<file path="src/rtl/ercd_pkg.sv">
// Shared definitions for the ercd iterative divider: FSM states, default widths
// and the saturated all-ones result returned on divide-by-zero or overflow.
package ercd_pkg;

  localparam int DW_DEF    = 8;
  localparam int CNT_W_DEF = 4;

  // Wide enough for any practical DW; callers slice [DW-1:0].
  localparam logic [63:0] ERR_ONES = '1;

  typedef enum logic [1:0] {
    IDLE = 2'd0,
    CALC = 2'd1,
    DONE = 2'd2
  } state_t;

endpackage

</file>
<file path="src/rtl/ercd_div_step.sv">
// One combinational restoring-division step: shift in the next dividend bit,
// trial-subtract the divisor and emit one quotient bit.
module ercd_div_step #(
  parameter int DW = 8
) (
  input  logic [DW-1:0] i_pr,
  input  logic          i_bit,
  input  logic [DW-1:0] i_div,
  output logic [DW-1:0] o_pr,
  output logic          o_q
);

  logic [DW:0] w_t;

  assign w_t = {i_pr, i_bit};

  // The compare is DW+1 bits wide; the difference is always below the divisor,
  // so its low DW bits carry the full result.
  always_comb begin
    if (w_t >= {1'b0, i_div}) begin
      o_pr = w_t[DW-1:0] - i_div;
      o_q  = 1'b1;
    end else begin
      o_pr = w_t[DW-1:0];
      o_q  = 1'b0;
    end
  end

endmodule

</file>
<file path="src/rtl/ercd8_iter_div.sv">
// Iterative restoring divider (2*DW / DW -> DW quotient + remainder), one quotient
// bit per clock, valid/ready on both sides. DIV_APPROX_EN adds truncated iterations.
module ercd8_iter_div
  import ercd_pkg::*;
#(
  parameter int DW    = DW_DEF,
  parameter int CNT_W = CNT_W_DEF
) (
  input  logic            clk,
  input  logic            rst_n,
  input  logic            in_vld,
  output logic            in_rdy,
  input  logic [2*DW-1:0] dat_in_a,
  input  logic [DW-1:0]   dat_in_b,
`ifdef DIV_APPROX_EN
  input  logic [2:0]      trunc,
`endif
  output logic            out_vld,
  input  logic            out_rdy,
  output logic [DW-1:0]   dat_o_quo,
  output logic [DW-1:0]   dat_o_rem,
  output logic            err_div0,
  output logic            err_ovf
);

  state_t r_state, w_state_next;

  logic [DW-1:0]    r_pr, r_sh, r_div, r_quo, r_rem;
  logic [CNT_W-1:0] r_cnt;
  logic             r_err_div0, r_err_ovf;

  logic             w_idle, w_bad_div0, w_bad_ovf, w_bad, w_last, w_q, w_bit_in;
  logic [DW-1:0]    w_pr_in, w_div_in, w_pr_n, w_quo_n, w_quo_fin, w_rem_fin;
  logic [CNT_W-1:0] w_cnt_cur, w_cnt_inc, w_iters, w_trunc_cur;

  assign w_idle     = (r_state == IDLE);
  assign w_bad_div0 = (dat_in_b == '0);
  assign w_bad_ovf  = (dat_in_a[2*DW-1:DW] >= dat_in_b);
  assign w_bad      = w_bad_div0 | w_bad_ovf;

  // The first step runs on the accepting edge straight from the input operands,
  // so a full division completes DW cycles after accept.
  assign w_pr_in   = w_idle ? dat_in_a[2*DW-1:DW] : r_pr;
  assign w_bit_in  = w_idle ? dat_in_a[DW-1]      : r_sh[DW-1];
  assign w_div_in  = w_idle ? dat_in_b            : r_div;
  assign w_cnt_cur = w_idle ? '0                  : r_cnt;
  assign w_cnt_inc = w_cnt_cur + CNT_W'(1);

  ercd_div_step #(.DW(DW)) u_step (
    .i_pr  (w_pr_in),
    .i_bit (w_bit_in),
    .i_div (w_div_in),
    .o_pr  (w_pr_n),
    .o_q   (w_q)
  );

`ifdef DIV_APPROX_EN
  logic [CNT_W-1:0] r_trunc, w_trunc_in;

  assign w_trunc_in  = (int'(trunc) >= DW) ? CNT_W'(DW - 1) : CNT_W'(trunc);
  assign w_trunc_cur = w_idle ? w_trunc_in : r_trunc;
`else
  assign w_trunc_cur = '0;
`endif

  assign w_iters   = CNT_W'(DW) - w_trunc_cur;
  assign w_last    = (w_cnt_inc == w_iters);
  assign w_quo_n   = (w_idle ? '0 : (r_quo << 1)) | DW'(w_q);
  assign w_quo_fin = w_quo_n << w_trunc_cur;
  assign w_rem_fin = (w_trunc_cur != '0) ? '0 : w_pr_n;

  always_ff @(posedge clk or negedge rst_n) begin
    if (!rst_n) r_state <= IDLE;
    else        r_state <= w_state_next;
  end

  always_comb begin
    w_state_next = r_state;
    in_rdy       = 1'b0;
    out_vld      = 1'b0;
    case (r_state)
      IDLE: begin
        in_rdy = 1'b1;
        if (in_vld) w_state_next = (w_bad || w_last) ? DONE : CALC;
      end
      CALC: begin
        if (w_last) w_state_next = DONE;
      end
      DONE: begin
        out_vld = 1'b1;
        if (out_rdy) w_state_next = IDLE;
      end
      default: w_state_next = IDLE;
    endcase
  end

  always_ff @(posedge clk or negedge rst_n) begin
    if (!rst_n) begin
      r_pr       <= '0;
      r_sh       <= '0;
      r_div      <= '0;
      r_quo      <= '0;
      r_rem      <= '0;
      r_cnt      <= '0;
      r_err_div0 <= 1'b0;
      r_err_ovf  <= 1'b0;
`ifdef DIV_APPROX_EN
      r_trunc    <= '0;
`endif
    end else begin
      case (r_state)
        IDLE: if (in_vld) begin
          r_err_div0 <= w_bad_div0;
          r_err_ovf  <= !w_bad_div0 && w_bad_ovf;
          if (w_bad) begin
            r_quo <= ERR_ONES[DW-1:0];
            r_rem <= ERR_ONES[DW-1:0];
          end else begin
            r_pr  <= w_pr_n;
            r_sh  <= dat_in_a[DW-1:0] << 1;
            r_div <= dat_in_b;
            r_cnt <= w_cnt_inc;
            r_quo <= w_last ? w_quo_fin : w_quo_n;
            if (w_last) r_rem <= w_rem_fin;
`ifdef DIV_APPROX_EN
            r_trunc <= w_trunc_in;
`endif
          end
        end
        CALC: begin
          r_pr  <= w_pr_n;
          r_sh  <= r_sh << 1;
          r_cnt <= w_cnt_inc;
          r_quo <= w_last ? w_quo_fin : w_quo_n;
          if (w_last) r_rem <= w_rem_fin;
        end
        DONE: if (out_rdy) begin
          r_err_div0 <= 1'b0;
          r_err_ovf  <= 1'b0;
        end
        default: ;
      endcase
    end
  end

  assign dat_o_quo = r_quo;
  assign dat_o_rem = r_rem;
  assign err_div0  = r_err_div0;
  assign err_ovf   = r_err_ovf;

endmodule

</file>
<file path="config.mk">
export PLATFORM = ihp-sg13g2
export DESIGN_NAME = ercd8_iter_div
export DESIGN_NICKNAME = d
export VERILOG_FILES = /design/src/rtl/ercd_pkg.sv /design/src/rtl/ercd_div_step.sv /design/src/rtl/ercd8_iter_div.sv
export SDC_FILE = /design/constraint.sdc
export NUM_CORES = 1
export LEC_CHECK = 0
export ABC_AREA = 0
export BUFFER_PORTS_ARGS = -buffer_cell sg13g2_buf_4
export CORE_MARGIN = 17
export CORE_UTILIZATION = 50
export CTS_CLUSTER_DIAMETER = 30
export DETAILED_ROUTE_END_ITERATION = 6
export PLACE_DENSITY = 0.7
export SYNTH_ARGS = -nofsm -noshare
export SYNTH_HDL_FRONTEND = slang
export SYNTH_SLANG_ARGS = --single-unit
</file>
<file path="constraint.sdc">
create_clock -name clk -period 2.4 [get_ports clk]
set_clock_uncertainty 0.1 [all_clocks]
set_input_delay 0.36 -clock clk [delete_from_list [all_inputs] [get_ports clk]]
set_output_delay 0.36 -clock clk [all_outputs]
set_load 0.1 [all_outputs]
</file>
==> results of run 1 <==
power by group:
group | switching (W) | total [W] | internal (W)
registers | 0.000178 | 0.00171 | 0.00154
logic | 0.00136 | 0.00223 | 0.000876
clock network | 0.000175 | 0.000315 | 0.000139
sequential cells by signal, summed over array words and instances (netlist names):
name,count
r_state,2
err_div0,1
dat_o_quo,8
r_pr,8
dat_o_rem,8
r_div,8
r_sh,7
err_ovf,1
r_cnt,4
worst max-delay path by stage:
| stage | to | slack (ns) | cells past startpoint |
|---|---|---|---|
| after global routing | r_pr[1] | 0.09 | 11 |
| final | r_pr[1] | 0.26 | 11 |
| after detailed placement | dat_o_rem[7] | 0.26 | 11 |
| after floorplan | dat_o_rem[4] | 0.65 | 10 |
| after CTS | dat_o_rem[7] | 0.23 | 11 |
| after global placement | dat_o_rem[7] | 0.29 | 11 |
layout make-up:
cell class	instances	area, um^2	area share (%)
Timing Repair Buffer	78	911	14.5
Sequential cell	47	2300	36.7
Clock inverter	1	5.44	0.0867
Inverter	26	143	2.28
Multi-Input combinational cell	264	2780	44.3
Clock buffer	9	131	2.08
worst reg2reg max path, stage delays in order, from the launching register on:
cell and delay [ns]:
dfrbpq_1 0.26, or2_1 0.19, buf_1 0.20, mux2_1 0.23, nor2_1 0.11, a21o_2 0.10, a21oi_2 0.07, o21ai_1 0.16
buf_1 0.20, a21o_1 0.15, nand4_1 0.10, mux2_1 0.14
cells in the final DEF, fill, tap and decap left out, types with 2 or more instances in the layout:
master	instances
and2_1	3
a22oi_1	14
o21ai_1	29
a21o_1	18
nand2b_1	17
or2_1	6
a221oi_1	4
nand2_1	32
buf_1	29
xor2_1	8
and3_1	2
nand4_1	3
a21oi_1	18
nand3_1	10
nor3_1	22
nor4_1	2
nor2b_1	6
or3_1	2
nand3b_1	3
inv_1	26
buf_4	56
nor2_1	26
mux2_1	26
buf_2	2
xnor2_1	10
dfrbpq_1	47
through the flow:
stage          util (%)  area, um^2  hold slack (ns)
3_3_place_gp       60.4        6130            0.188
3_5_place_dp       60.4        6130            0.193
2_1_floorplan         -        5400            0.171
6_report           61.9        6280            0.204
4_1_cts            61.8        6270            0.205
5_1_grt            61.9        6280            0.201
kinds of logic after synthesis:
family	after synthesis	synth area share, %
AND/OR/NAND/NOR	135	21.4
AO/OA/AOI/OAI	85	16.6
flip-flops	47	42.6
buffers and inverters	43	5.81
multiplexers	26	8.74
XOR/XNOR	18	4.84
routing by layer:
metal   vias to the layer above  wire (um)  GRT usage, %  share of wire, %
Metal1                     1402          -             -                 -
Metal2                     1232       5320          18.8                50
Metal3                       44       5000          12.8                47
Metal4                        0        236             0               2.2
Metal5                        -          0             0                 0
timing repair:
item / 4_1_cts / 5_1_grt
hold buffers: 0 / 0
endpoints found under the setup margin: 0 / 1
setup buffers: 0 / 1
resized for setup: 0 / 0
==> metrics.md, run 1 <==
| Metric | Value |
|---|---|
| Outcome | `completed` |
| CP bufs+invs | `2` |
| Start point of the critical path | `r_state[0]` |
| Synth top area cells | `dfrbpq_1, mux2_1, o21ai_1, nand2_1, a21o_1` |
| Layout Nets | `454` |
| Post-route setup TNS | `0 ns` |
| Starting Density | `53.2%` |
| GRT overflow | `0` |
| # diodes | `0` |
| Inserted Clock Buffers | `9` |
| CP Data Required Time | `2.41 ns` |
| Worst VDD drop | `0.00848 V` |
| Avg Cell Area, Syn | `approximately 15 um^2` |
| First-pass GRT wire length | `~17000 um` |
| Worst-path clk slew | `approximately 0.05 ns` |
| Syn. warnings | `1` |
| Pleak | `271 nW` |
| Arrival time worst endpoint | `2.15 ns` |
| Synth area leader | `dfrbpq_1` |
| Setup ws final | `0.259 ns` |
| Vias per std cell | `6.30` |
| Cell Chain, Critical Path | `or2_1, buf_1, mux2_1, nor2_1, a21o_2, a21oi_2, o21ai_1, buf_1, a21o_1, nand4_1, mux2_1` |
| Mapped Area | `about 5400 um^2` |
| Drt wl/cell | `24.8 um` |
| Post-Syn Nets | `382` |
| Overall routing resource usage | `7.73%` |
| DRT Pass-1 Iters | `5` |
| Share of layout cells above drive strength 1 | `14.6%` |
| CTS H-tree depth | `3` |
| Hold depth | `2` |
| DRT antenna net count | `0` |
| Routed WL | `10600 um` |
| Max-fanout violation count | `0` |
| Vias in the first global route | `~2800` |
| Die X | `138 um` |
| RSZ-0062 raised after global routing | `false` |
| Crit Path Category | `reg2reg` |
| Initial DRC count | `about 220` |
| Count leader, synth | `dfrbpq_1` |
| CTS Sinks | `47` |
| Area growth syn-to-layout | `16.2%` |
| Final Non-Filler Cells | `425` |
| Worst Path Max Fanout | `8` |
| Top cell type's share of synthesized area | `42.6%` |
| Worst min-delay path category | `reg2reg` |
| Hold Crit Start | `dat_o_rem[3]` |
| Routed via count | `2678` |
| Flop2flop setup slack | `around 0.26 ns` |
| Max-slew headroom | `a little under nine tenths` |
| Die area | `roughly 19000 um^2` |
| Antenna violations before repair | `0` |
| Largest net degree at the start of global routing | `9` |
| Clk Latency, worst-skew pair | `~0.24 ns` |
| Max-cap violations | `0` |
| Post-DP HPWL | `8410 um` |
| Die H | `138 um` |
| Core Box Area | `10100 um^2` |
| Final setup viols | `0` |
| Worst setup EP type | `register` |
| Placed insts | `414` |
| Most common flop cell mapped by yosys | `dfrbpq_1` |
| Fin crit period | `2.14 ns` |
| Max Freq | `467 MHz` |
| PwrDens | `between 600 and 700 nW/um^2` |
| Tap cells | `0` |
| Final Cycle Share | `89.2%` |
| Fin. Hold Viols | `0` |
| RD Place Congestion | `0.496` |
| Root buffer cell | `buf_4` |
| Seq/Total Area, Yosys | `between 40 and 50%` |
| DRC viols | `0` |
| Critical-path top delay cell | `dfrbpq_1` |
| Worst reg-to-reg path cell count | `11` |
| Library cells used by synthesis | `31` |
| Reg2reg start | `r_state[0]` |
| Max-slew violations | `0` |
| # fillers | `580` |
| Number of synthesized register bits | `47` |
| Port-buffer cells | `47` |
| Cells after Synth | `between 300 and 400` |
| Least-Margin Pin Slew | `0.357 ns` |
| Place WS | `0.263 ns` |
| CTS max path bufs | `2` |
| Hold EP | `dat_o_rem[3]` |
| Leading cell types by count after synthesis | `dfrbpq_1, nand2_1, o21ai_1` |
| CP Launch Type | `register` |
| Total Power | `0.00426 W` |
| CP top delay family | `compound AO/OA/AOI/OAI gates` |
| CTS tree | `done` |
| Slowest Stage Delay on Critical Path | `approximately 0.26 ns` |
| I/O pin count | `48` |
| Row count | `26` |
| RR Endpoint | `r_pr[1]` |
No activity file was read; power rests on OpenSTA's default activity.
==> inputs of run 2 (changes only) <==
CTS_BUF_LIST = sg13g2_buf_8   (was not set)
==> run 2 against run 1 <==
Effect of this change:
- clock power increased by 51%
- die area unchanged
- fmax decreased by 1.4%
- core utilization increased by 0.72 points
- worst setup slack got worse by 0.031 ns
- register-to-register slack got worse by 0.03 ns
- critical endpoint is now dat_o_rem[7]
==> metrics.md, run 2 (synthesis results as in run 1) <==
| Metric | Value |
|---|---|
| Outcome | `completed` |
| # fillers | `571` |
| Least-Margin Pin Slew | `between 0.3 and 0.4 ns` |
| Starting Density | `approximately 53%` |
| CP Launch Type | `register` |
| Reg2reg start | `r_state[0]` |
| Crit Path Category | `reg2reg` |
| CTS max path bufs | `2` |
| Crit path capture | `dat_o_rem[7]` |
| Flop2flop setup slack | `about 0.23 ns` |
| # diodes | `0` |
| Pleak | `270 nW` |
| Sequential cell area | `2300 um^2` |
| Area growth syn-to-layout | `17.6%` |
| Die H | `between 100 and 150 um` |
| Max-fanout violation count | `0` |
| Layout Nets | `around 450` |
| Max Freq | `460 MHz` |
| Core Box Area | `10100 um^2` |
| Root buffer cell | `buf_8` |
| Drt wl/cell | `24.9 um` |
| Vias in the first global route | `between 2000 and 3000` |
| PwrDens | `696 nW/um^2` |
| Overall routing resource usage | `7.79%` |
| Worst min-delay path category | `reg2reg` |
| DRT Pass-1 Iters | `4` |
| Max-slew violations | `0` |
| Max-cap violations | `0` |
| Final Cycle Share | `roughly nine tenths` |
| Placed insts | `414` |
| Worst Path Max Fanout | `8` |
| Post-route setup TNS | `0 ns` |
| GRT overflow | `0` |
| Vias per std cell | `6.30` |
| Worst reg-to-reg path cell count | `11` |
| Clk Latency, worst-skew pair | `0.17 ns` |
| First-pass GRT wire length | `~17000 um` |
| I/O pin count | `between 40 and 50` |
| Final setup viols | `0` |
| Largest net degree at the start of global routing | `9` |
| Initial DRC count | `219` |
| Post-cts resize count | `0` |
| RD Place Congestion | `0.496` |
| Die area | `19000 um^2` |
| RSZ-0062 raised after global routing | `false` |
| DRT antenna net count | `0` |
| Share of layout cells above drive strength 1 | `14.4%` |
| Worst VDD drop | `0.00953 V` |
| RR Endpoint | `dat_o_rem[7]` |
| Antenna violations before repair | `0` |
| Port-buffer cells | `47` |
| Final Non-Filler Cells | `424` |
| Routed via count | `2671` |
| CTS H-tree depth | `3` |
| Post-DP HPWL | `roughly 8400 um` |
| CTS hold repair buffers | `0` |
| Routed WL | `around 11000 um` |
| Arrival time worst endpoint | `2.11 ns` |
| Fin crit period | `about 2.2 ns` |
| Die X | `138 um` |
| Row count | `26` |
| Worst-path clk slew | `0.03 ns` |
| Setup Buffers After CTS | `0` |
| Fin. Hold Viols | `0` |
| Worst setup EP type | `register` |
| CTS tree | `done` |
| CTS Sinks | `47` |
| Max-slew headroom | `between 80% and 90%` |
| Start point of the critical path | `r_state[0]` |
| Inserted Clock Buffers | `9` |
| Tap cells | `0` |
| DRC viols | `0` |
| Most frequent cells in the layout | `dfrbpq_1, buf_4, nand2_1` |
| CP Data Required Time | `2.34 ns` |
| Area of the multi-input gates | `between 2000 and 3000 um^2` |
## run 2: cell count changes in the layout (fill, tap and decap cells not counted), sizes merged
cell	before	now
buf	87	86
## run 2: per-layer routing
layer	vias to the layer above	wire, um	track usage (%)
Metal5	-	0	0
Metal4	0	213	0
Metal3	40	5040	12.8
Metal2	1229	5320	19.2
Metal1	1402	-	-
## run 2: worst min-delay path by stage
| stage | from | end | slack (ns) | depth (start not counted) |
|---|---|---|---|---|
| finish | dat_o_rem[4] | dat_o_rem[4] | 0.20 | 2 |
| global route | dat_o_rem[3] | dat_o_rem[3] | 0.22 | 2 |
| CTS | dat_o_rem[3] | dat_o_rem[3] | 0.20 | 2 |
| detailed placement | dat_o_rem[3] | dat_o_rem[3] | 0.19 | 2 |
| global placement | r_pr[7] | r_pr[7] | 0.19 | 2 |
| floorplan | r_pr[7] | r_pr[7] | 0.17 | 2 |
## run 2: power by group
group          switching, W  internal [W]
combinational       0.00136      0.000868
clock              0.000199      0.000277
sequential         0.000179       0.00154
## run 2: layout make-up
class | count | area share (%)
Clock buffer | 9 | 3.34
Clock inverter | 1 | 0.0857
Inverter | 26 | 2.26
Multi-Input combinational cell | 264 | 43.8
Sequential cell | 47 | 36.3
Timing Repair Buffer | 77 | 14.2
## run 2: per-stage QoR
stage	instance area (um^2)	power [W]	hold WS, ns	setup WS [ns]	utilization, %
6_report	6350	0.00442	0.201	0.227	62.6
5_1_grt	6350	0.00469	0.220	0.00246	62.6
4_1_cts	6350	0.00443	0.202	0.237	62.6
3_5_place_dp	6130	0.00394	0.193	0.263	60.4
3_3_place_gp	6130	0.00390	0.188	0.292	60.4
2_1_floorplan	5400	0.00344	0.171	0.646	-
## run 2: worst max-delay path, stage by stage (launching register included)
cell and delay [ns]:
dfrbpq_1 0.26, or2_1 0.19, buf_1 0.17, buf_1 0.16, mux2_1 0.21, a221oi_1 0.27, a21oi_1 0.13, nor3_1 0.12
nor3_1 0.08, xnor2_1 0.10, or3_1 0.16, a22oi_1 0.08
==> inputs of run 3 (changes only) <==
SETUP_SLACK_MARGIN = 0.05   (was not set)
clock period = 2.6 ns   (was 2.4 ns; I/O delays follow)
==> run 3 against run 2 <==
Effect of this change:
- combinational power fell by 6%
- hold slack improved by 0.0010 ns
- register-to-register slack improved by 0.14 ns
- critical path type unchanged
- sequential power fell by 8%
- routed wire length rose by 3.1%
- power fell by 7.1%
- design area barely moved
- critical path depth did not move
- largest cell class unchanged
- clock-buffer cell count did not move
- first-iteration DRC count rose by 6.8%
- largest power group unchanged
==> metrics.md, run 3 (synthesis results as in run 1) <==
| Metric | Value |
|---|---|
| Max Freq | `448 MHz` |
| Die area | `19000 um^2` |
| Max-slew headroom | `a little under nine tenths` |
| Post-DP HPWL | `8620 um` |
| Max-fanout violation count | `0` |
| Routed via count | `2692` |
| Reg2reg start | `r_state[1]` |
| Total Power | `a little over 0.004 W` |
| Crit Path Category | `reg2reg` |
| Overall routing resource usage | `8.08%` |
| Start point of the critical path | `r_state[1]` |
| Net Sw Power | `between 0.0015 and 0.002 W` |
| Tap cells | `0` |
| CP Launch Type | `register` |
| Internal Power | `0.00248 W` |
| Drt wl/cell | `around 26 um` |
| Most frequent cells in the layout | `dfrbpq_1, buf_4, nand2_1` |
| CTS H-tree depth | `3` |
| Post-route setup TNS | `0 ns` |
| Max-slew violations | `0` |
| Port-buffer cells | `47` |
| PwrDens | `647 nW/um^2` |
| Vias per std cell | `around 6.3` |
| Slowest Stage Delay on Critical Path | `0.33 ns` |
| First-pass GRT wire length | `17800 um` |
| I/O pin count | `48` |
| Initial DRC count | `234` |
| Least-Margin Pin Slew | `roughly 0.37 ns` |
| Pleak | `271 nW` |
| Worst VDD drop | `0.00725 V` |
| DRC viols | `0` |
| Seq pwr share | `38.5%` |
| Core Box Area | `10100 um^2` |
| DRT antenna net count | `0` |
| Clk pwr share | `approximately a tenth` |
| Area growth syn-to-layout | `17.5%` |
| Post-cts resize count | `0` |
| Setup Buffers After CTS | `0` |
| WHS | `just over 0.2 ns` |
| DRT Pass-1 Iters | `4` |
| Final Cycle Share | `85.8%` |
| Final setup viols | `0` |
| Hold Crit Start | `r_pr[7]` |
| DP Area | `approximately 6000 um^2` |
| # diodes | `0` |
| Layout Nets | `453` |
| Die X | `about 140 um` |
| Max-cap violations | `0` |
| Outcome | `completed` |
| Worst Path Max Fanout | `8` |
| Routed WL | `10900 um` |
| GRT overflow | `0` |
| Cell Chain, Critical Path | `or2_1, buf_1, mux2_1, nor2_1, a21o_2, a21oi_2, o21ai_1, buf_1, a21o_1, nand4_1, mux2_1` |
| Share of layout cells above drive strength 1 | `14.2%` |
| Fin crit period | `2.23 ns` |
| Antenna violations before repair | `0` |
| Die H | `138 um` |
| CTS hold repair buffers | `0` |
| Root buffer cell | `buf_8` |
| CTS tree | `done` |
| RSZ-0062 raised after global routing | `false` |
| Starting Density | `a little over half` |
| Switching Fraction | `between 30% and 40%` |
| Inserted Clock Buffers | `9` |
| CTS max path bufs | `2` |
| Fin. Hold Viols | `0` |
| CP Data Required Time | `around 2.6 ns` |
| Logic pwr share | `50.9%` |
| Final Instance Area | `around 6300 um^2` |
| Worst-path clk slew | `0.03 ns` |
| Worst setup EP type | `register` |
| Placed insts | `414` |
| CTS Sinks | `47` |
| Arrival time worst endpoint | `roughly 2.2 ns` |
| Largest net degree at the start of global routing | `9` |
| Row count | `26` |
| Final Non-Filler Cells | `424` |
| RD Place Congestion | `0.491` |
| Vias in the first global route | `2809` |
| Clk Latency, worst-skew pair | `0.17 ns` |
| Critical-path top delay cell | `o21ai_1` |
| Worst min-delay path category | `reg2reg` |
==> run 3: changes by cell type in the layout (fill, tap and decap cells not counted) <==
cell / previous run / this run
buf_1: 29 / 30
buf_2: 1 / 0
==> run 3: power by group through the flow <==
stage / clock (W) / sequential [W] / combinational [W]
final: 0.000435 / 0.00158 / 0.00209
after global routing: 0.000473 / 0.00161 / 0.00227
after CTS: 0.000444 / 0.00158 / 0.00209
after detailed placement: 0 / 0.00159 / 0.00208
after global placement: 0 / 0.00158 / 0.00204
after floorplan: 0 / 0.00189 / 0.00129
==> run 3: path summary, 6_finish.rpt <==
path                                endpoint  slack [ns]  depth (start not counted)
worst max-delay path                 r_pr[1]        0.37                         11
worst min-delay path                 r_pr[7]        0.20                          2
worst max register to register       r_pr[1]        0.37                         11
worst min register to register       r_pr[7]        0.20                          2
max in group asynchronous           r_div[2]        1.46                          3
min in group asynchronous       dat_o_quo[0]        0.34                          1
==> run 3: layer usage <==
| metal | up-vias | global-route usage, % | wire length [um] |
|---|---|---|---|
| Metal1 | 1398 | - | - |
| Metal4 | 0 | 0.268 | 315 |
| Metal3 | 59 | 13.0 | 5090 |
| Metal2 | 1235 | 19.9 | 5500 |
| Metal5 | - | 0 | 0 |
==> run 3: worst max-delay path: cells and delay by family (launching register included) <==
kind,cells,cell delay [ns]
mux,2,0.37
flops,1,0.20
buf+inv,2,0.42
compound gates,4,0.65
simple gates,3,0.38
==> run 3: layout make-up <==
| cell class | instances | area [um^2] |
|---|---|---|
| sequential | 47 | 2300 |
| timing repair buffer | 77 | 900 |
| inverter | 26 | 143 |
| multi-input combinational | 264 | 2780 |
| fill | 561 | 3800 |
| clock inverter | 1 | 5.44 |
| clock buffer | 9 | 212 |
==> run 3: metrics by stage <==
stage | worst slack [ns] | utilization, %
global route | 0.162 | 62.6
CTS | 0.404 | 62.6
floorplan | 0.846 | -
detailed placement | 0.408 | 60.4
finish | 0.370 | 62.6
global placement | 0.503 | 60.4
